File: config.mk
export PLATFORM = asap7
export DESIGN_NAME = m10k_stream_compute_flat
export DESIGN_NICKNAME = d
export VERILOG_FILES = /design/src/rtl/m10k_stream_compute_if.sv /design/src/rtl/m10k_stream_compute.sv /design/src/flat_wrapper.sv
export SDC_FILE = /design/constraint.sdc
export NUM_CORES = 1
export LEC_CHECK = 0
export BUFFER_PORTS_ARGS = -buffer_cell BUFx2_ASAP7_75t_R
export CORE_MARGIN = 2
export CORE_UTILIZATION = 58
export CORNER = BC
export DETAILED_ROUTE_END_ITERATION = 6
export PLACE_DENSITY = 0.83
export SETUP_SLACK_MARGIN = 5.0
export SYNTH_ARGS = -nofsm -noshare
export SYNTH_HDL_FRONTEND = slang
export SYNTH_SLANG_ARGS = --single-unit
File: constraint.sdc
# times in ps, capacitances in fF
create_clock -name clk -period 1440 [get_ports clk]
set_input_delay 216 -clock clk [delete_from_list [all_inputs] [get_ports clk]]
set_output_delay 216 -clock clk [all_outputs]
set_load 5 [all_outputs]
File: src/rtl/m10k_stream_compute_if.sv
// Memory-side bundle of the stream engine: source read port plus
// intermediate read and write ports.
interface m10k_stream_compute_if #(
    parameter int DATA_W = 8,
    parameter int ADDR_W = 8
);
    logic        [ADDR_W-1:0] src_rd_addr;
    logic signed [DATA_W-1:0] src_rd_data;
    logic        [ADDR_W-1:0] int_rd_addr;
    logic signed [DATA_W-1:0] int_rd_data;
    logic        [ADDR_W-1:0] int_wr_addr;
    logic signed [DATA_W-1:0] int_wr_data;
    logic                     int_wr_en;

    modport master (
        output src_rd_addr,
        input  src_rd_data,
        output int_rd_addr,
        input  int_rd_data,
        output int_wr_addr,
        output int_wr_data,
        output int_wr_en
    );

    modport slave (
        input  src_rd_addr,
        output src_rd_data,
        input  int_rd_addr,
        output int_rd_data,
        input  int_wr_addr,
        input  int_wr_data,
        input  int_wr_en
    );
endinterface

File: src/rtl/m10k_stream_compute.sv
// Element-wise stream engine: source M10K -> intermediate M10K.
// Define STREAM_SAT_EN to clamp results instead of wrapping them.
module m10k_stream_compute #(
    parameter int DATA_W   = 8,
    parameter int ADDR_W   = 8,
    parameter int READ_LAT = 1,
    parameter int SHIFT    = 0
) (
    input  logic                     clk,
    input  logic                     reset,
    input  logic                     start,
    input  logic [1:0]               mode,
    input  logic signed [DATA_W-1:0] gain,
    input  logic [ADDR_W:0]          length,
    output logic                     busy,
    output logic                     done,
    m10k_stream_compute_if.master    mem
);

    localparam int PW = 2 * DATA_W;
    localparam int WW = PW + 1;
    localparam int CW = (READ_LAT > 1) ? $clog2(READ_LAT) : 1;

    localparam logic [CW-1:0]   WCNT_LAST = CW'(READ_LAT - 1);
    localparam logic [ADDR_W:0] LEN_ONE   = (ADDR_W + 1)'(1);

    localparam logic [1:0] M_COPY  = 2'd0;
    localparam logic [1:0] M_SCALE = 2'd1;
    localparam logic [1:0] M_ACCUM = 2'd2;
    localparam logic [1:0] M_CLEAR = 2'd3;

    typedef enum logic [2:0] {
        IDLE,
        ISSUE,
        WAIT,
        COMPUTE,
        WRITE,
        FINISH
    } state_t;

    state_t state_q;
    state_t state_d;

    logic        [ADDR_W-1:0] idx_q;
    logic        [1:0]        mode_q;
    logic signed [DATA_W-1:0] gain_q;
    logic        [ADDR_W:0]   len_q;
    logic        [CW-1:0]     wcnt_q;
    logic signed [DATA_W-1:0] res_q;

    logic signed [PW-1:0]     prod;
    logic signed [PW-1:0]     shf;
    logic signed [WW-1:0]     wide;
    logic signed [DATA_W-1:0] res_d;
    logic                     last;
    logic                     load_res;

`ifdef STREAM_SAT_EN
    localparam logic signed [DATA_W-1:0] MAXV = {1'b0, {(DATA_W-1){1'b1}}};
    localparam logic signed [DATA_W-1:0] MINV = {1'b1, {(DATA_W-1){1'b0}}};

    // In range iff every bit from the result sign upward agrees.
    function automatic logic signed [DATA_W-1:0] narrow(
        input logic signed [WW-1:0] w
    );
        logic [WW-DATA_W:0] hi;
        hi = w[WW-1:DATA_W-1];
        if ((&hi) || !(|hi)) begin
            narrow = w[DATA_W-1:0];
        end else begin
            narrow = w[WW-1] ? MINV : MAXV;
        end
    endfunction
`else
    function automatic logic signed [DATA_W-1:0] narrow(
        input logic signed [WW-1:0] w
    );
        narrow = w[DATA_W-1:0];
    endfunction
`endif

    assign last = ({1'b0, idx_q} == (len_q - LEN_ONE));

    always_ff @(posedge clk or negedge reset) begin
        if (!reset) begin
            state_q <= IDLE;
        end else begin
            state_q <= state_d;
        end
    end

    always_comb begin
        state_d = state_q;
        unique case (state_q)
            IDLE: begin
                if (start) begin
                    state_d = (length == '0) ? FINISH : ISSUE;
                end
            end
            ISSUE: begin
                state_d = (mode_q == M_CLEAR) ? WRITE : WAIT;
            end
            WAIT: begin
                if (wcnt_q == WCNT_LAST) begin
                    state_d = COMPUTE;
                end
            end
            COMPUTE: state_d = WRITE;
            WRITE:   state_d = last ? FINISH : ISSUE;
            FINISH:  state_d = IDLE;
            default: state_d = IDLE;
        endcase
    end

    // Full-precision product, then the optional accumulate at one extra bit.
    always_comb begin
        prod = PW'(mem.src_rd_data) * PW'(gain_q);
        shf  = prod >>> SHIFT;
        wide = {shf[PW-1], shf};
        res_d = '0;
        unique case (mode_q)
            M_COPY:  res_d = mem.src_rd_data;
            M_SCALE: res_d = narrow(wide);
            M_ACCUM: begin
                wide = wide + {{(WW-DATA_W){mem.int_rd_data[DATA_W-1]}},
                               mem.int_rd_data};
                res_d = narrow(wide);
            end
            M_CLEAR: res_d = '0;
            default: res_d = '0;
        endcase
    end

    assign load_res = (state_q == COMPUTE) ||
                      ((state_q == ISSUE) && (mode_q == M_CLEAR));

    always_ff @(posedge clk or negedge reset) begin
        if (!reset) begin
            idx_q  <= '0;
            mode_q <= '0;
            gain_q <= '0;
            len_q  <= '0;
            wcnt_q <= '0;
            res_q  <= '0;
        end else begin
            if ((state_q == IDLE) && start) begin
                mode_q <= mode;
                gain_q <= gain;
                len_q  <= length;
                idx_q  <= '0;
            end
            if (state_q == ISSUE) begin
                wcnt_q <= '0;
            end else if (state_q == WAIT) begin
                wcnt_q <= wcnt_q + CW'(1);
            end
            if (load_res) begin
                res_q <= res_d;
            end
            // Stop at the last element so a full-depth job never wraps.
            if ((state_q == WRITE) && !last) begin
                idx_q <= idx_q + ADDR_W'(1);
            end
        end
    end

    assign busy            = (state_q != IDLE);
    assign done            = (state_q == FINISH);
    assign mem.int_wr_en   = (state_q == WRITE);
    assign mem.src_rd_addr = idx_q;
    assign mem.int_rd_addr = idx_q;
    assign mem.int_wr_addr = idx_q;
    assign mem.int_wr_data = res_q;

endmodule
File: src/flat_wrapper.sv
// flat-port wrapper written by rule: the top's interface ports become plain ports
module m10k_stream_compute_flat 
#(
    parameter int DATA_W   = 8,
    parameter int ADDR_W   = 8,
    parameter int READ_LAT = 1,
    parameter int SHIFT    = 0
)
  (clk, reset, start, mode, gain, length, busy, done, mem_src_rd_addr, mem_src_rd_data, mem_int_rd_addr, mem_int_rd_data, mem_int_wr_addr, mem_int_wr_data, mem_int_wr_en);
  m10k_stream_compute_if #(.DATA_W(DATA_W), .ADDR_W(ADDR_W)) mem_i ();
  input  logic clk;
  input  logic reset;
  input  logic start;
  input  logic [1:0] mode;
  input  logic signed [DATA_W-1:0] gain;
  input  logic [ADDR_W:0] length;
  output logic busy;
  output logic done;
  output wire logic [$bits(mem_i.src_rd_addr)-1:0] mem_src_rd_addr;
  input wire logic [$bits(mem_i.src_rd_data)-1:0] mem_src_rd_data;
  output wire logic [$bits(mem_i.int_rd_addr)-1:0] mem_int_rd_addr;
  input wire logic [$bits(mem_i.int_rd_data)-1:0] mem_int_rd_data;
  output wire logic [$bits(mem_i.int_wr_addr)-1:0] mem_int_wr_addr;
  output wire logic [$bits(mem_i.int_wr_data)-1:0] mem_int_wr_data;
  output wire logic [$bits(mem_i.int_wr_en)-1:0] mem_int_wr_en;
  assign mem_src_rd_addr = mem_i.src_rd_addr;
  assign mem_i.src_rd_data = mem_src_rd_data;
  assign mem_int_rd_addr = mem_i.int_rd_addr;
  assign mem_i.int_rd_data = mem_int_rd_data;
  assign mem_int_wr_addr = mem_i.int_wr_addr;
  assign mem_int_wr_data = mem_i.int_wr_data;
  assign mem_int_wr_en = mem_i.int_wr_en;
  m10k_stream_compute #(.DATA_W(DATA_W), .ADDR_W(ADDR_W), .READ_LAT(READ_LAT), .SHIFT(SHIFT)) u_core (.clk(clk), .reset(reset), .start(start), .mode(mode), .gain(gain), .length(length), .busy(busy), .done(done), .mem(mem_i));
endmodule
File: asap7_excerpts/config.mk
# Some lines of asap7/config.mk
# A value set with ?= is a default, which the design's own settings replace.
export DONT_USE_CELLS          = *x1p*_ASAP7* *xp*_ASAP7*
export DONT_USE_CELLS          += SDF* ICG*
export PLACE_DENSITY ?= 0.60
export MIN_ROUTING_LAYER       ?= M2
export MIN_CLK_ROUTING_LAYER   ?= M4
export MAX_ROUTING_LAYER       ?= M7
File: asap7_excerpts/tech.lef
# Some lines of asap7/lef/asap7_tech_1x_201209.lef
LAYER M2
  TYPE ROUTING ;
  DIRECTION HORIZONTAL ;
  WIDTH 0.018 ;
  PITCH 0.045 0.036 ;
END M2
LAYER M3
  TYPE ROUTING ;
  DIRECTION VERTICAL ;
  PITCH 0.036 ;
  WIDTH 0.018 ;
END M3
LAYER M4
  TYPE ROUTING ;
  DIRECTION HORIZONTAL ;
  PITCH 0.048 ;
  WIDTH 0.024 ;
END M4
LAYER M5
  TYPE ROUTING ;
  DIRECTION VERTICAL ;
  PITCH 0.048 ;
  WIDTH 0.024 ;
END M5
LAYER M6
  TYPE ROUTING ;
  DIRECTION HORIZONTAL ;
  PITCH 0.064 ;
  WIDTH 0.032 ;
END M6
LAYER M7
  TYPE ROUTING ;
  DIRECTION VERTICAL ;
  PITCH 0.064 ;
  WIDTH 0.032 ;
  TYPE ROUTING ;
  DIRECTION VERTICAL ;
END M7
# Some lines of asap7/lef/asap7sc7p5t_28_R_1x_220121a.lef
SITE asap7sc7p5t
  CLASS CORE ;
  SIZE 0.054 BY 0.270 ;
END asap7sc7p5t
File: asap7_excerpts/setRC.tcl
# Some lines of asap7/setRC.tcl
# kohm/um and fF/um, for estimates until the routed wires are extracted.
set_layer_rc -layer M2 -resistance 4.62311E-02 -capacitance 1.84542E-01
set_layer_rc -layer M3 -resistance 3.63251E-02 -capacitance 1.53955E-01
set_layer_rc -layer M4 -resistance 2.03083E-02 -capacitance 1.89434E-01
set_layer_rc -layer M5 -resistance 1.93005E-02 -capacitance 1.71593E-01
set_layer_rc -layer M6 -resistance 1.18619E-02 -capacitance 1.76146E-01
set_layer_rc -layer M7 -resistance 1.25311E-02 -capacitance 1.47030E-01
set_wire_rc -signal -resistance 3.23151E-02 -capacitance 1.73323E-01
set_wire_rc -clock -resistance 5.13971E-02 -capacitance 1.44549E-01
File: asap7_excerpts/cells.lib
/* Excerpt of the cell library that the flow read, with its values unchanged. It holds, for a
   selection of cell families, the type with the most total area after synthesis of run 1. Some
   cells of the worst setup path after synthesis of run 1 are included. Delay tables are given for
   some arcs of that path, cut to the rows and columns near its slews and loads. Where several
   tables fit an arc's edges, the slowest sets its delay; tables that set no delay on this path are
   left out. Further tables are examples, with their first few index points only. All files have the
   units and conditions of the first. Everything else is left out. */
/* asap7/lib/NLDM/asap7sc7p5t_AO_RVT_FF_nldm_211120.lib.gz */
library (asap7sc7p5t_AO_RVT_FF_nldm_211120) {
  delay_model : table_lookup;
  capacitive_load_unit (1,ff);
  leakage_power_unit : "1pW";
  time_unit : "1ps";
  voltage_unit : "1V";
  nom_temperature : 0;
  nom_voltage : 0.77;
  operating_conditions (PVT_0P77V_0C) {
    process : 1;
    temperature : 0;
    voltage : 0.77;
  }
  cell (AO21x1_ASAP7_75t_R) {
    area : 0.08748;
    leakage_power () {
      value : 82.0151;
    }
    pin (Y) {
      direction : output;
      function : "(A1 * A2) + (B)";
      max_capacitance : 46.08;
    }
    pin (A1) {
      direction : input;
      capacitance : 0.620008;
      rise_capacitance : 0.620008;
      fall_capacitance : 0.611597;
    }
    pin (A2) {
      direction : input;
      capacitance : 0.634173;
      rise_capacitance : 0.634173;
      fall_capacitance : 0.634001;
    }
    pin (B) {
      direction : input;
      capacitance : 0.634463;
      rise_capacitance : 0.626818;
      fall_capacitance : 0.634463;
    }
  }
}
/* asap7/lib/NLDM/asap7sc7p5t_INVBUF_RVT_FF_nldm_220122.lib.gz */
library (asap7sc7p5t_INVBUF_RVT_FF_nldm_211120) {
  lu_table_template (delay_template_7x7_x1) {
    variable_1 : input_net_transition;
    variable_2 : total_output_net_capacitance;
  }
  cell (INVx1_ASAP7_75t_R) {
    area : 0.04374;
    pin (Y) {
      direction : output;
      function : "!A";
      max_capacitance : 46.08;
      timing () {
        related_pin : "A";
        timing_sense : negative_unate;
        timing_type : combinational;
        cell_rise (delay_template_7x7_x1) {
          index_1 ("10, 20");
          index_2 ("0.72, 1.44, 2.88, 5.76");
          values ( \
            "6.61307, 8.77241, 12.5882, 20.1878", \
            "8.68634, 11.5546, 16.0743, 23.6779" \
          );
        }
      }
    }
    pin (A) {
      direction : input;
      capacitance : 0.683716;
      rise_capacitance : 0.683678;
      fall_capacitance : 0.683716;
    }
  }
}
/* asap7/lib/NLDM/asap7sc7p5t_SIMPLE_RVT_FF_nldm_211120.lib.gz */
library (asap7sc7p5t_SIMPLE_RVT_FF_nldm_250407) {
  lu_table_template (delay_template_7x7) {
    variable_1 : input_net_transition;
    variable_2 : total_output_net_capacitance;
  }
  power_lut_template (power_template_7x7) {
    variable_1 : input_transition_time;
    variable_2 : total_output_net_capacitance;
  }
  cell (AND4x2_ASAP7_75t_R) {
    area : 0.11664;
    pin (Y) {
      direction : output;
      function : "(A * B * C * D)";
      max_capacitance : 92.16;
      timing () {
        related_pin : "D";
        timing_sense : positive_unate;
        timing_type : combinational;
        cell_rise (delay_template_7x7) {
          index_1 ("5, 10");
          index_2 ("1.44, 2.88");
          values ( \
            "26.2911, 29.5639", \
            "26.9154, 30.1883" \
          );
        }
      }
    }
    pin (A) {
      direction : input;
      capacitance : 0.656848;
      rise_capacitance : 0.655768;
      fall_capacitance : 0.656848;
    }
    pin (B) {
      direction : input;
      capacitance : 0.613642;
      rise_capacitance : 0.613642;
      fall_capacitance : 0.602716;
    }
    pin (C) {
      direction : input;
      capacitance : 0.611367;
      rise_capacitance : 0.611367;
      fall_capacitance : 0.600087;
    }
    pin (D) {
      direction : input;
      capacitance : 0.629098;
      rise_capacitance : 0.629098;
      fall_capacitance : 0.616871;
    }
  }
  cell (FAx1_ASAP7_75t_R) {
    area : 0.20412;
    pin (CON) {
      direction : output;
      function : "(!A * !B) + (!A * !CI) + (!B * !CI)";
      max_capacitance : 46.08;
    }
    pin (SN) {
      direction : output;
      function : "(A * B * !CI) + (A * !B * CI) + (!A * B * CI) + (!A * !B * !CI)";
      max_capacitance : 46.08;
      timing () {
        related_pin : "CI";
        timing_sense : positive_unate;
        timing_type : combinational;
        when : "(!A * B)";
        cell_fall (delay_template_7x7) {
          index_1 ("5, 10");
          index_2 ("0.72, 1.44, 2.88");
          values ( \
            "26.2513, 35.3848, 53.402", \
            "27.638, 36.8233, 54.9027" \
          );
        }
      }
    }
    pin (A) {
      direction : input;
      capacitance : 2.04328;
      rise_capacitance : 2.04328;
      fall_capacitance : 2.0414;
    }
    pin (B) {
      direction : input;
      capacitance : 2.24198;
      rise_capacitance : 2.23871;
      fall_capacitance : 2.24198;
    }
    pin (CI) {
      direction : input;
      capacitance : 1.65129;
      rise_capacitance : 1.64904;
      fall_capacitance : 1.65129;
    }
  }
  cell (NOR2x1_ASAP7_75t_R) {
    area : 0.08748;
    cell_leakage_power : 45.8729;
    leakage_power () {
      value : 45.8729;
    }
    pin (Y) {
      direction : output;
      function : "(!A * !B)";
      max_capacitance : 46.08;
    }
    pin (A) {
      direction : input;
      capacitance : 1.08944;
      rise_capacitance : 1.05275;
      fall_capacitance : 1.08944;
    }
    pin (B) {
      direction : input;
      capacitance : 1.10419;
      rise_capacitance : 1.10419;
      fall_capacitance : 1.10223;
    }
  }
  cell (OR2x2_ASAP7_75t_R) {
    area : 0.08748;
    pin (Y) {
      direction : output;
      function : "(A) + (B)";
      max_capacitance : 92.16;
      timing () {
        related_pin : "B";
        timing_sense : positive_unate;
        timing_type : combinational;
        cell_fall (delay_template_7x7) {
          index_1 ("5, 10, 20");
          index_2 ("1.44, 2.88");
          values ( \
            "16.225, 18.6723", \
            "17.7157, 20.1673", \
            "20.7449, 23.1828" \
          );
        }
      }
    }
    pin (A) {
      direction : input;
      capacitance : 0.574119;
      rise_capacitance : 0.561511;
      fall_capacitance : 0.574119;
    }
    pin (B) {
      direction : input;
      capacitance : 0.572042;
      rise_capacitance : 0.572042;
      fall_capacitance : 0.571471;
    }
  }
  cell (XNOR2x2_ASAP7_75t_R) {
    area : 0.16038;
    cell_leakage_power : 154.365;
    leakage_power () {
      value : 154.365;
    }
    pin (Y) {
      direction : output;
      function : "(A * B) + (!A * !B)";
      max_capacitance : 92.16;
      internal_power () {
        related_pin : "B";
        rise_power (power_template_7x7) {
          index_1 ("5, 10, 20");
          index_2 ("1.44, 2.88");
          values ( \
            "1.28126, 1.30148", \
            "1.26902, 1.28803", \
            "1.2616, 1.28099" \
          );
        }
      }
    }
    pin (A) {
      direction : input;
      capacitance : 1.08224;
      rise_capacitance : 1.07583;
      fall_capacitance : 1.08224;
    }
    pin (B) {
      direction : input;
      capacitance : 1.01434;
      rise_capacitance : 1.01434;
      fall_capacitance : 0.918217;
    }
  }
}
/* asap7/lib/NLDM/asap7sc7p5t_SEQ_RVT_FF_nldm_220123.lib */
library (asap7sc7p5t_SEQ_RVT_FF_nldm_220123) {
  power_lut_template (passive_power_template_7x1) {
    variable_1 : input_transition_time;
  }
  cell (DFFASRHQNx1_ASAP7_75t_R) {
    area : 0.37908;
    leakage_power () {
      value : 190.671;
    }
    pin (QN) {
      direction : output;
      function : "IQN";
      max_capacitance : 46.08;
    }
    pin (CLK) {
      direction : input;
      capacitance : 0.503152;
      rise_capacitance : 0.503152;
      fall_capacitance : 0.502958;
      internal_power () {
        when : "(!D * !RESETN * !SETN * !QN)";
        rise_power (passive_power_template_7x1) {
          index_1 ("5, 10");
          values ( \
            "0.3345, 0.32966" \
          );
        }
      }
    }
    pin (D) {
      direction : input;
      capacitance : 0.623429;
      rise_capacitance : 0.623429;
      fall_capacitance : 0.620511;
    }
    pin (RESETN) {
      direction : input;
      capacitance : 0.802909;
      rise_capacitance : 0.802909;
      fall_capacitance : 0.800303;
    }
    pin (SETN) {
      direction : input;
      capacitance : 1.16446;
      rise_capacitance : 1.16211;
      fall_capacitance : 1.16446;
    }
    ff (IQN,IQNN) {
      clear : "!SETN";
      clocked_on : "CLK";
      next_state : "!D";
      preset : "!RESETN";
    }
  }
}
# ---- Word level (Yosys, flattened, before mapping)
# Index checks and enable logic that the tools add are counted.
dict set report totals {
  in_bits 38
  register_bits 39
  output_inout_bits 35
  word_cells 46
}
dict set report op_classes {
  mul 1
  n_reduce_logical 12
  add_sub_neg 4
  eq_ne 11
  mux 11
}
# operator n
set ops {}
lappend ops {{one-hot mux 8 bit (4 select lines)} 1}
lappend ops {{2-to-1 mux 8 bit} 2}
lappend ops {{2-to-1 mux 3 bit} 5}
lappend ops {{one-hot mux 3 bit (5 select lines)} 1}
lappend ops {{equality test 8 x 9 -> 1 bit} 1}
lappend ops {{zero test 9 bit} 1}
lappend ops {{subtractor 9 x 1 -> 9 bit (second input constant)} 1}
lappend ops {{adder 8 x 1 -> 8 bit (second input constant)} 1}
lappend ops {{adder 8 bit} 1}
lappend ops {{multiplier 8 x 8 -> 8 bit} 1}
lappend ops {{equality test 3 x 2 -> 1 bit (second input constant)} 2}
lappend ops {{equality test 3 bit (second input constant)} 2}
lappend ops {{equality test 2 bit (second input constant)} 2}
lappend ops {{inequality test 2 bit (second input constant)} 2}
lappend ops {{nonzero test 2 bit} 2}
lappend ops {{equality test 3 x 1 -> 1 bit (second input constant)} 1}
lappend ops {{logical AND 1 bit} 3}
lappend ops {{zero test 3 bit} 1}
lappend ops {{nonzero test 3 bit} 1}
lappend ops {{equality test 2 x 1 -> 1 bit (second input constant)} 1}
lappend ops {{zero test 2 bit} 1}
lappend ops {{2-to-1 mux 1 bit} 2}
lappend ops {{AND reduction 2 bit} 1}
lappend ops {{adder 1 bit (second input constant)} 1}
lappend ops {{other kinds (2)} 2}

# ---- Depth between registers and ports, before layout
# Gate-level depths: netlist of run 1.
dict set report logic_depth {
  depth_word 5
  mapped_depth 19
  depth_no_buf 18
}

# ---- Least setup slack after synthesis of run 1
# OpenSTA, ideal clock, no wires.
dict set report synth_path {
  path_type {input port to flip-flop}
  start {in mem_src_rd_data[3]}
  end {reg u_core.res_q[7], in the netlist u_core.mem.int_wr_data[7]}
  path_buffers 1
  setup_ps 14.7
  cell_stages 17
  setup_slack_ps 822.8
  t_required_ps 1425.3
  arrival_time_ps 602.5
  cell_sequence {BUFx6f INVx4 OA211x2 OR2x2 FAx1 XOR2x2 XOR2x2 AND3x1 FAx1 INVx1 FAx1 MAJx2 XNOR2x2 AND2x2 AND4x2 OR4x1 OA22x2}
}
dict set report synth_between {
  elab_chain_len 3
}
# item line_no
set synth_rtl {}
lappend synth_rtl {{start, declared} flat_wrapper.sv:20} ;# input wire logic [$bits(mem_i.src_rd_data)-1:0] mem_src_rd_data;
lappend synth_rtl {{multiplier 8 x 8 -> 8 bit *} m10k_stream_compute.sv:117} ;# prod = PW'(mem.src_rd_data) * PW'(gain_q);
lappend synth_rtl {{adder 8 bit} m10k_stream_compute.sv:125} ;# wide = wide + {{(WW-DATA_W){mem.int_rd_data[DATA_W-1]}},
lappend synth_rtl {{one-hot mux 8 bit (4 select lines) *} m10k_stream_compute.sv:121} ;# unique case (mode_q)
lappend synth_rtl {{end signal, assigned} m10k_stream_compute.sv:158} ;# res_q <= res_d;
lappend synth_rtl {{end, declared} m10k_stream_compute.sv:49} ;# logic signed [DATA_W-1:0] res_q;
# Every way passes the cells marked *; elsewhere a longest branch is shown, timed or not.
# A chain may end at the register's enable or synchronous reset.

# ---- Worst setup path after layout of run 1
dict set report layout_path {
  start {in mem_src_rd_data[4]}
  end {reg u_core.res_q[7], in the netlist u_core.mem.int_wr_data[7]}
}
# The elaborated chain is that of the path after synthesis.

# ---- The excerpt's cells in the synthesized netlist of run 1
# cell_type n total_area_um2
set synth_cell_usage {}
lappend synth_cell_usage {DFFASRHQNx1 39 14.784}
lappend synth_cell_usage {XNOR2x2 21 3.368}
lappend synth_cell_usage {NOR2x1 35 3.062}
lappend synth_cell_usage {AO21x1 33 2.887}
lappend synth_cell_usage {FAx1 14 2.858}
lappend synth_cell_usage {INVx1 53 2.318}
lappend synth_cell_usage {OR2x2 7 0.612}
lappend synth_cell_usage {AND4x2 2 0.233}
lappend synth_cell_usage {{other types (33)} 206 22.089}
lappend synth_cell_usage {total 410 52.211}

# ---- Cell delays on the worst setup path before layout of run 1
# OpenSTA, ideal clock, no wires.
dict set report synth_launch {
  path_type {input port to flip-flop}
  port_arrival_ps 216.0
}
# cell_type arc edges input_transition_ps load_fF cell_delay_ps out_arrival_ps
set synth_arcs {}
lappend synth_arcs {BUFx6f {A to Y} {rise to rise} 0.0 7.91 12.4 228.4}
lappend synth_arcs {INVx4 {A to Y} {rise to fall} 11.2 2.28 5.4 233.8}
lappend synth_arcs {OA211x2 {A2 to Y} {fall to fall} 5.9 0.57 20.8 254.6}
lappend synth_arcs {OR2x2 {B to Y} {fall to fall} 9.1 1.65 17.8 272.4}
lappend synth_arcs {FAx1 {CI to SN} {fall to fall} 8.5 2.09 44.5 316.9}
lappend synth_arcs {XOR2x2 {A to Y} {fall to rise} 37.2 1.66 31.2 348.2}
lappend synth_arcs {XOR2x2 {B to Y} {rise to rise} 10.3 1.72 26.0 374.2}
lappend synth_arcs {AND3x1 {C to Y} {rise to rise} 10.1 2.24 22.9 397.1}
lappend synth_arcs {FAx1 {B to CON} {rise to fall} 18.7 0.68 15.9 413.0}
lappend synth_arcs {INVx1 {A to Y} {fall to rise} 19.2 2.04 13.2 426.2}
lappend synth_arcs {FAx1 {A to SN} {rise to fall} 16.8 2.84 56.5 482.7}
lappend synth_arcs {MAJx2 {A to Y} {fall to fall} 49.8 0.92 29.2 511.9}
lappend synth_arcs {XNOR2x2 {B to Y} {fall to rise} 8.9 1.89 22.1 534.1}
lappend synth_arcs {AND2x2 {B to Y} {rise to rise} 10.2 1.31 15.9 549.9}
lappend synth_arcs {AND4x2 {D to Y} {rise to rise} 8.2 0.62 24.8 574.7}
lappend synth_arcs {OR4x1 {D to Y} {rise to rise} 9.4 0.56 12.1 586.8}
lappend synth_arcs {OA22x2 {B1 to Y} {rise to rise} 6.3 0.62 15.7 602.5}
dict set report synth_path_end {
  arrival_time_ps 602.5
  t_required_ps 1425.3
  setup_slack_ps 822.8
}

==> results of run 1 <==
[final timing paths]
path / endpoint / slack (ps) / cells after the start
worst min-delay path: u_core.mem.int_wr_data[2] / 50 / 2
worst max register to register: u_core.mem.int_wr_data[7] / 911 / 16
min in group asynchronous: u_core.wcnt_q / 194 / 1
worst max-delay path: u_core.mem.int_wr_data[7] / 825 / 17
worst min register to register: u_core.mem.int_wr_data[2] / 50 / 2
max in group asynchronous: u_core.gain_q[6] / 1216 / 1
[cell type report]
cell class                      instances  area [sq um]
Multi-Input combinational cell        281          32.3
Fill cell                             489          26.9
Sequential cell                        39          14.8
Timing Repair Buffer                   72          5.25
Inverter                               58          2.65
Tap cell                               68          1.98
Tie cell                               39          1.71
Clock buffer                            8         0.744
[worst reg2reg max path, stage delays in order, from the launching register on]
cell         delay (ps)
DFFASRHQNx1          73
INVx1                36
OA211x2              41
OR2x2                18
FAx1                 48
XOR2x2               34
XOR2x2               27
AND3x1               23
FAx1                 16
INVx1                14
FAx1                 61
MAJx2                33
XNOR2x2              23
AND2x2               16
AND4x2               26
OR4x1                13
OA22x2               16
[per-stage QoR]
step	total power [uW]	std cells
5_1_grt	490	565
6_report	473	565
4_1_cts	473	565
3_3_place_gp	443	557
3_5_place_dp	449	557
2_1_floorplan	416	448
[cell families after synthesis]
logic type / Yosys count / synth area share
other: 1 / 0.000838
adder cells (fa/ha/maj): 20 / 0.0698
AND/OR/NAND/NOR: 127 / 0.228
buffers and inverters: 89 / 0.0980
XOR/XNOR: 34 / 0.105
flip-flops: 39 / 0.283
AO/OA/AOI/OAI: 100 / 0.216
[metal layers]
metal / vias up / global-route usage
M7: - / 0
M6: 0 / 0
M5: 0 / 0.0177
M4: 44 / 0.0247
M3: 290 / 0.144
M2: 2100 / 0.169
M1: 1468 / -
[power groups by stage]
| stage | clock network (uW) | registers [uW] | logic [uW] |
|---|---|---|---|
| floorplan | 0 | 81.8 | 334 |
| global placement | 0 | 91.1 | 352 |
| detailed placement | 0 | 91.6 | 357 |
| CTS | 24.5 | 90.3 | 358 |
| global route | 25.9 | 92.0 | 372 |
| finish | 24.4 | 90.4 | 358 |
[state kept, by name, summed over array words and instances (netlist names)]
register	count
u_core.len_q	9
u_core.state_q	3
u_core.gain_q	8
u_core.mem.int_rd_addr	8
u_core.mode_q	2
u_core.wcnt_q	1
u_core.mem.int_wr_data	8
[cells in the final DEF (no fill, tap or decap), drive strengths merged, types with 3 or more instances in the layout]
cell	n
OR4	5
AND4	6
FA	14
OA211	21
NOR2	35
AO21	34
AO221	11
OR3	10
XNOR2	22
NAND3	3
NAND2	15
OAI21	3
BUF	80
DFFASRHQN	39
AND3	19
AND2	23
TIEHI	39
AOI211	4
OR2	7
INV	58
MAJ	6
XOR2	12
OA21	20
==> metrics.yaml, run 1 <==
status: "finished, final reports clean"
cts_setup_buffers: 0
hpwl_um: 899
power_switching_uw: 210
die_area_sq_um: 182
nets: 548
pre_cts_slack_ps: 787
end_kind: "flop"
combPwrFrac: 0.757
synth_cell_types: 41
numCtsBuffers: 5
rr_startpoint: "u_core.gain_q[0]"
hold_path_class: "reg2reg"
start_util: 0.605
synth_top_cell_area_share: 0.283
crit_top_cell: "FAx1"
setup_viol: 0
crit_type: "in2reg"
fp-row-count: 34
synthFlopType: "DFFASRHQNx1"
cts_buffer_depth: 2
hold_slack_ps: 49.5
startpoint_type: "input pin"
synth_commonest_cells: "INVx1, DFFASRHQNx1, NOR2x1"
synth-async-reset-ratio: 1.00
synth.avg_cell_area_sq_um: 0.127
synth_top_cell_by_area: "DFFASRHQNx1"
placed_cell_area_sq_um: 58.6
synth_cells: 410
hold_start: "u_core.mem.int_wr_data[2]"
cp_cell_sequence: "BUFx2 -> INVx1 -> OA211x2 -> OR2x2 -> FAx1 -> XOR2x2 -> XOR2x2 -> AND3x1 -> FAx1 -> INVx1 -> FAx1 -> MAJx2 -> XNOR2x2 -> AND2x2 -> AND4x2 -> OR4x1 -> OA22x2"
final_max_slew_viol_count: 0
peakVddDrop_uv: 2200
cap_violations: 0
ctsRootBufferMaster: "BUFx2"
finalCritPeriodShare: 0.427
die_h_um: 13.5
coreArea_sq_um: 86.3
final_area_sq_um: 59.4
clk_latency_ps: 40
switching_share: 0.445
fin_util: 0.688
drc: 0
vias: 3902
critical-path-top-delay-family: "adder cells"
cp-startpoint: "mem_src_rd_data[4]"
htree_levels: 2
cts-resized-gates: 0
rsz0062_at_grt: "no"
seqPwrFrac: 0.191
wl_m4_um: 138
crit_arrival_ps: 641
drtPass1Iterations: 4
slew_headroom: 0.187
hold_viol: 0
synth-seq-cells: 39
cts_hold_buf: 0
drive_above_1_share: 0.414
cts_sinks: 39
tightestPinTransition_ps: 260
ant_nets: 0
syn_area_sq_um: 52.2
io_pins: 73
highest_layer: "M5"
drt_wl_total_um: 1090
crit_buf_inv: 3
die_w_um: 13.5
portBuffers: 72
cts_tree: "built"
gr-total-overflow: 0
grt_pass1_vias: 3614
setup_tns_ps: 0
grt_pass1_wl_um: 1770
grt_use_total: 0.0729
critPathRequiredTime_ps: 1466
yosys_warnings: 1
internal_power_uw: 262
wl_per_cell_um: 1.93
wl_m2_um: 388
finalCriticalPeriod_ps: 615
drt_iter0_markers: 126
netlist_top_cells_area: "DFFASRHQNx1, XNOR2x2, NOR2x1, AO21x1, FAx1"
grt_max_degree: 41
slowest_delay_ps: 61
clk_pin_slew_ps: 25
place_congestion: 0.571
pwr_density_cell_nw_per_um2: 7960
worst_slack_ps: 825
max_freq_mhz: 1630
synth.most_common_cell: "INVx1"
p_leak_uw: 0.0338
clockPowerShare: 0.052
seq_area_frac_synth: 0.283
area_growth_pct: 13.7
skew_ps: 3.96
viasPerCell: 6.91
dr_wl_m3_um: 524
critPathMaxFanout: 8
cpMaxStageDelayCell: "FAx1"
n_antenna_cell: 0
Power figures use the tool's default switching activity.
==> inputs of run 2 (changes only) <==
ABC_AREA = 1   (was unset)
clock period = 590 ps   (was 1440 ps; I/O delays follow)
==> metrics.yaml, run 2 <==
place_congestion: 0.577
r2r_setup_slack_ps: 111
largest_register: "u_core.len_q"
synth_top_cell_by_area: "DFFASRHQNx1"
io_pins: 73
crit_end: "u_core.mem.int_wr_data[7]"
internal_power_uw: 572
switching_share: 0.486
ctsRootBufferMaster: "BUFx2"
clk_pin_slew_ps: 27
critPathRequiredTime_ps: 616
hold_viol: 0
grt_use_total: 0.0661
end_kind: "flop"
final_max_slew_viol_count: 0
peakVddDrop_uv: 6080
syn_area_sq_um: 54.6
yosys_warnings: 1
gr-total-overflow: 0
numCtsBuffers: 5
worst_slack_ps: 111
cts_hold_buf: 0
portBuffers: 72
cts_buffer_depth: 2
startpoint_type: "flop"
clk_latency_ps: 39
max_freq_mhz: 2090
cts-resized-gates: 0
r2r_cells: 18
rr_startpoint: "u_core.gain_q[1]"
crit_type: "reg2reg"
power_switching_uw: 541
clockPowerShare: 0.041
final_cell_mix: "BUFx2, INVx1, NAND2x1, NOR2x1"
finalCritPeriodShare: 0.812
pre_cts_slack_ps: 79.4
pwr_density_cell_nw_per_um2: 18000
grt_pass1_wl_um: 1680
grt_max_degree: 40
fp-row-count: 35
grt_pass1_vias: 3502
wl_per_cell_um: 1.71
seqPwrFrac: 0.181
viasPerCell: 6.27
r2r_end: "u_core.mem.int_wr_data[7]"
hold_path_class: "reg2reg"
drive_above_1_share: 0.346
nets: 576
n_fill_cell: 543
htree_levels: 2
setup_viol: 0
status: "finished, final reports clean"
vias: 3716
die_area_sq_um: 188
coreArea_sq_um: 90.8
tightestPinTransition_ps: 135
combPwrFrac: 0.778
largest_register_ffs: 9
critPathMaxFanout: 6
final_common_cell: "BUFx2"
rsz0062_at_grt: "no"
synthFlopType: "DFFASRHQNx1"
die_w_um: 13.7
synth_cells: 433
synth-seq-cells: 39
hpwl_um: 886
synth_commonest_cells: "INVx1, NAND2x1, NOR2x1"
area_growth_pct: 13.1
crit_arrival_ps: 505
synth_cell_types: 38
netlist_top_cells_area: "DFFASRHQNx1, XOR2x2, NAND2x1, NOR2x1, FAx1"
synth-async-reset-ratio: 1.00
cp-startpoint: "u_core.gain_q[1]"
synth.avg_cell_area_sq_um: 0.126
dp.cells: 587
seqCellArea_sq_um: 14.8
cts_setup_buffers: 0
multiInputGateArea_sq_um: 34.0
drtPass1Iterations: 3
setup_tns_ps: 0
slew_headroom: 0.578
synth_top_cell_area_share: 0.271
drc: 0
finalCriticalPeriod_ps: 479
cap_violations: 0
drt_iter0_markers: 76
ant_nets: 0
p_leak_uw: 0.0354
cts_sinks: 39
cts_tree: "built"
die_h_um: 13.7
final_cells: 593
synth.most_common_cell: "INVx1"
seq_area_frac_synth: 0.271
n_antenna_cell: 0
power.total_uw: 1110
skew_ps: 3.59
drt_wl_total_um: 1010
start_util: 0.601
## run 2: changes by cell type after synthesis, sizes merged, moves of 11 or more
cell | before | now
XOR2 | 12 | 38
NAND2 | 15 | 56
AND2 | 23 | 12
AOI21 | 0 | 11
INV | 58 | 72
OAI21 | 3 | 17
NOR2 | 35 | 46
OA211 | 21 | 3
XNOR2 | 22 | 9
## run 2: cells by family (layout without fill, tap and decap cells)
family,Yosys count,count (layout),synth area share
compound gates,82,82,0.162
simple gates,152,152,0.268
other cells,1,39,0.000801
xor+xnor,47,47,0.140
flops,39,39,0.271
buf+inv,98,150,0.106
fa+ha+maj,14,14,0.0523
## run 2: per-layer routing
metal | vias to the layer above | wire length (um) | GRT usage | share of wire
M5 | 0 | 33 | 0.0173 | 0.033
M6 | 0 | 0 | 0 | 0
M4 | 38 | 124 | 0.0301 | 0.12
M2 | 2018 | 385 | 0.150 | 0.38
M1 | 1437 | - | - | -
M7 | - | 0 | 0 | 0
M3 | 223 | 468 | 0.126 | 0.46
## run 2: cell type report
class                      count  area share
multi-input combinational    295       0.550
tap                           70      0.0330
tie                           39      0.0276
clock buffer                   5     0.00590
sequential                    39       0.239
timing repair buffer          72      0.0849
clock inverter                 1     0.00142
inverter                      72      0.0576
## run 2: worst min-delay path by stage
stage / from / end / slack (ps) / depth (start not counted)
2_1_floorplan: u_core.mem.int_rd_addr[2] / u_core.mem.int_rd_addr[2] / 37 / 1
3_3_place_gp: u_core.mem.int_rd_addr[2] / u_core.mem.int_rd_addr[2] / 38 / 1
3_5_place_dp: u_core.mem.int_rd_addr[3] / u_core.mem.int_rd_addr[3] / 39 / 1
4_1_cts: u_core.mem.int_rd_addr[3] / u_core.mem.int_rd_addr[3] / 39 / 1
5_1_grt: u_core.mem.int_rd_addr[3] / u_core.mem.int_rd_addr[3] / 41 / 1
6_report: u_core.mem.int_rd_addr[3] / u_core.mem.int_rd_addr[3] / 39 / 1
## run 2: metrics by stage
stage | hold slack, ps | area, sq um | utilization
final | 38.7 | 61.8 | 0.680
after global routing | 40.9 | 61.8 | 0.680
after CTS | 39.2 | 61.8 | 0.680
after detailed placement | 38.7 | 61.3 | 0.675
after global placement | 38.1 | 61.3 | 0.675
after floorplan | 37.0 | 56.3 | -
## run 2: power groups by stage
stage | clock, uW | sequential, uW | combinational, uW
after floorplan | 0 | 197 | 806
final | 45.3 | 202 | 866
after CTS | 46.3 | 202 | 869
after detailed placement | 0 | 205 | 868
after global placement | 0 | 204 | 856
after global routing | 48.8 | 205 | 905
## run 2: critical path, stage by stage, from the launching register on
cell	delay, ps
DFFASRHQNx1	58
INVx1	31
NAND2x1	30
XOR2x2	32
FAx1	46
XOR2x2	33
XOR2x2	25
AND2x2	17
FAx1	14
INVx1	13
FAx1	47
XNOR2x2	32
AND2x2	18
AOI21x1	10
XNOR2x2	23
INVx1	8
OAI21x1	6
NAND2x1	8
AOI21x1	9
==> inputs of run 3 (changes only) <==
ABC_AREA = 0   (was 1)
clock period = 492 ps   (was 590 ps; I/O delays follow)
==> metrics.yaml, run 3 (same netlist as run 1, synthesis figures left out) <==
skew_ps: 3.59
area_growth_pct: 14.6
largest_register: "u_core.len_q"
final_common_cell: "BUFx2"
setup_viol: 0
drt_iter0_markers: 108
hold_start: "gain[2]"
cts_tree: "built"
grt_pass1_wl_um: 1760
place_congestion: 0.578
critPathRequiredTime_ps: 520
setup_tns_ps: 0
portBuffers: 72
hold_viol: 0
drtPass1Iterations: 4
dr_wl_m3_um: 528
cp_cell_sequence: "INVx2 -> OA211x2 -> OR2x2 -> FAx1 -> XOR2x2 -> XOR2x2 -> AND3x1 -> FAx1 -> INVx1 -> FAx1 -> MAJx2 -> XNOR2x2 -> AND2x2 -> AND4x2 -> OR4x1 -> OA22x2"
largest_register_ffs: 9
wl_m4_um: 135
p_leak_uw: 0.0342
final_max_slew_viol_count: 0
clk_latency_ps: 40
numCtsBuffers: 5
crit_buf_inv: 2
htree_levels: 2
tightestPinTransition_ps: 133
nets: 553
rr_startpoint: "u_core.gain_q[1]"
cts_buffer_depth: 2
seqCellArea_sq_um: 14.8
cts-resized-gates: 0
drt_wl_total_um: 1110
die_w_um: 13.5
rsz0062_at_grt: "no"
fp-row-count: 34
cap_violations: 0
ant_nets: 0
slowest_delay_ps: 66
finalCritPeriodShare: 0.952
hold_path_class: "in2reg"
cts_setup_buffers: 0
multiInputGateArea_sq_um: 32.3
pwr_density_cell_nw_per_um2: 23700
clk_pin_slew_ps: 29
viasPerCell: 6.84
cp-startpoint: "u_core.gain_q[1]"
die_h_um: 13.5
n_fill_cell: 487
cts_sinks: 39
ctsRootBufferMaster: "BUFx2"
drc: 0
drive_above_1_share: 0.420
wl_m2_um: 393
die_area_sq_um: 182
start_util: 0.605
grt_max_degree: 41
status: "finished, final reports clean"
hpwl_um: 908
cpMaxStageDelayCell: "DFFASRHQNx1"
end_kind: "flop"
grt_pass1_vias: 3570
power.total_uw: 1420
io_pins: 73
startpoint_type: "flop"
grt_use_total: 0.0730
gr-total-overflow: 0
max_freq_mhz: 2130
finalCriticalPeriod_ps: 468
final_cell_mix: "BUFx2, INVx1, DFFASRHQNx1, TIEHIx1, NOR2x1"
n_antenna_cell: 0
wl_per_cell_um: 1.94
critical-path-top-delay-family: "adder cells"
coreArea_sq_um: 86.3
crit_type: "reg2reg"
cts_hold_buf: 0
crit_arrival_ps: 497
slew_headroom: 0.586
peakVddDrop_uv: 5970
vias: 3901
crit_top_cell: "FAx1"
critPathMaxFanout: 8
==> run 3: path summary, 6_finish.rpt <==
path                                              to  slack (ps)  cells past startpoint
max in group asynchronous  u_core.mem.int_rd_addr[1]         411                      1
max                        u_core.mem.int_wr_data[7]          24                     16
min in group asynchronous              u_core.wcnt_q          50                      1
min                                 u_core.gain_q[2]          43                      2
min reg2reg                u_core.mem.int_wr_data[1]          50                      2
max reg2reg                u_core.mem.int_wr_data[7]          24                     16
==> run 3: cell type report <==
cell class / instances / share of cell area
inverter: 58 / 0.0443
tap: 68 / 0.0331
clock inverter: 1 / 0.00146
clock buffer: 7 / 0.0112
multi-input combinational: 281 / 0.539
tie: 39 / 0.0285
sequential: 39 / 0.247
timing repair buffer: 77 / 0.0950
==> run 3: worst reg2reg max path, stage by stage, from the launching register on <==
cell and delay, ps:
DFFASRHQNx1 66, INVx2 17, OA211x2 32, OR2x2 18
FAx1 46, XOR2x2 33, XOR2x2 27, AND3x1 23
FAx1 16, INVx1 14, FAx1 43, MAJx2 28
XNOR2x2 23, AND2x2 17, AND4x2 25, OR4x1 13
OA22x2 16
==> run 3: power breakdown <==
part / internal (uW) / switching [uW] / total [uW]
Sequential: 187 / 72.2 / 259
Combinational: 565 / 518 / 1080
Clock: 31.5 / 42.1 / 73.6
Total: 783 / 632 / 1420
==> run 3: routing by layer <==
layer  vias to the layer above  GRT usage  share of wire
M1                        1475          -              -
M2                        2107      0.162           0.36
M3                         273      0.143           0.48
M4                          46     0.0321           0.12
M5                           0     0.0192          0.044
M6                           0          0              0
M7                           -          0              0
==> run 3: through the flow <==
step	setup WS (ps)	area [sq um]	hold slack, ps	std cells	utilization
finish	23.5	59.8	42.8	570	0.694
global route	7.38	59.8	40.4	570	0.694
CTS	23.4	59.8	42.2	570	0.694
detailed placement	5.39	59.1	49.1	562	0.685
global placement	17.9	59.1	49.0	562	0.685
floorplan	17.0	53.9	49.9	448	-
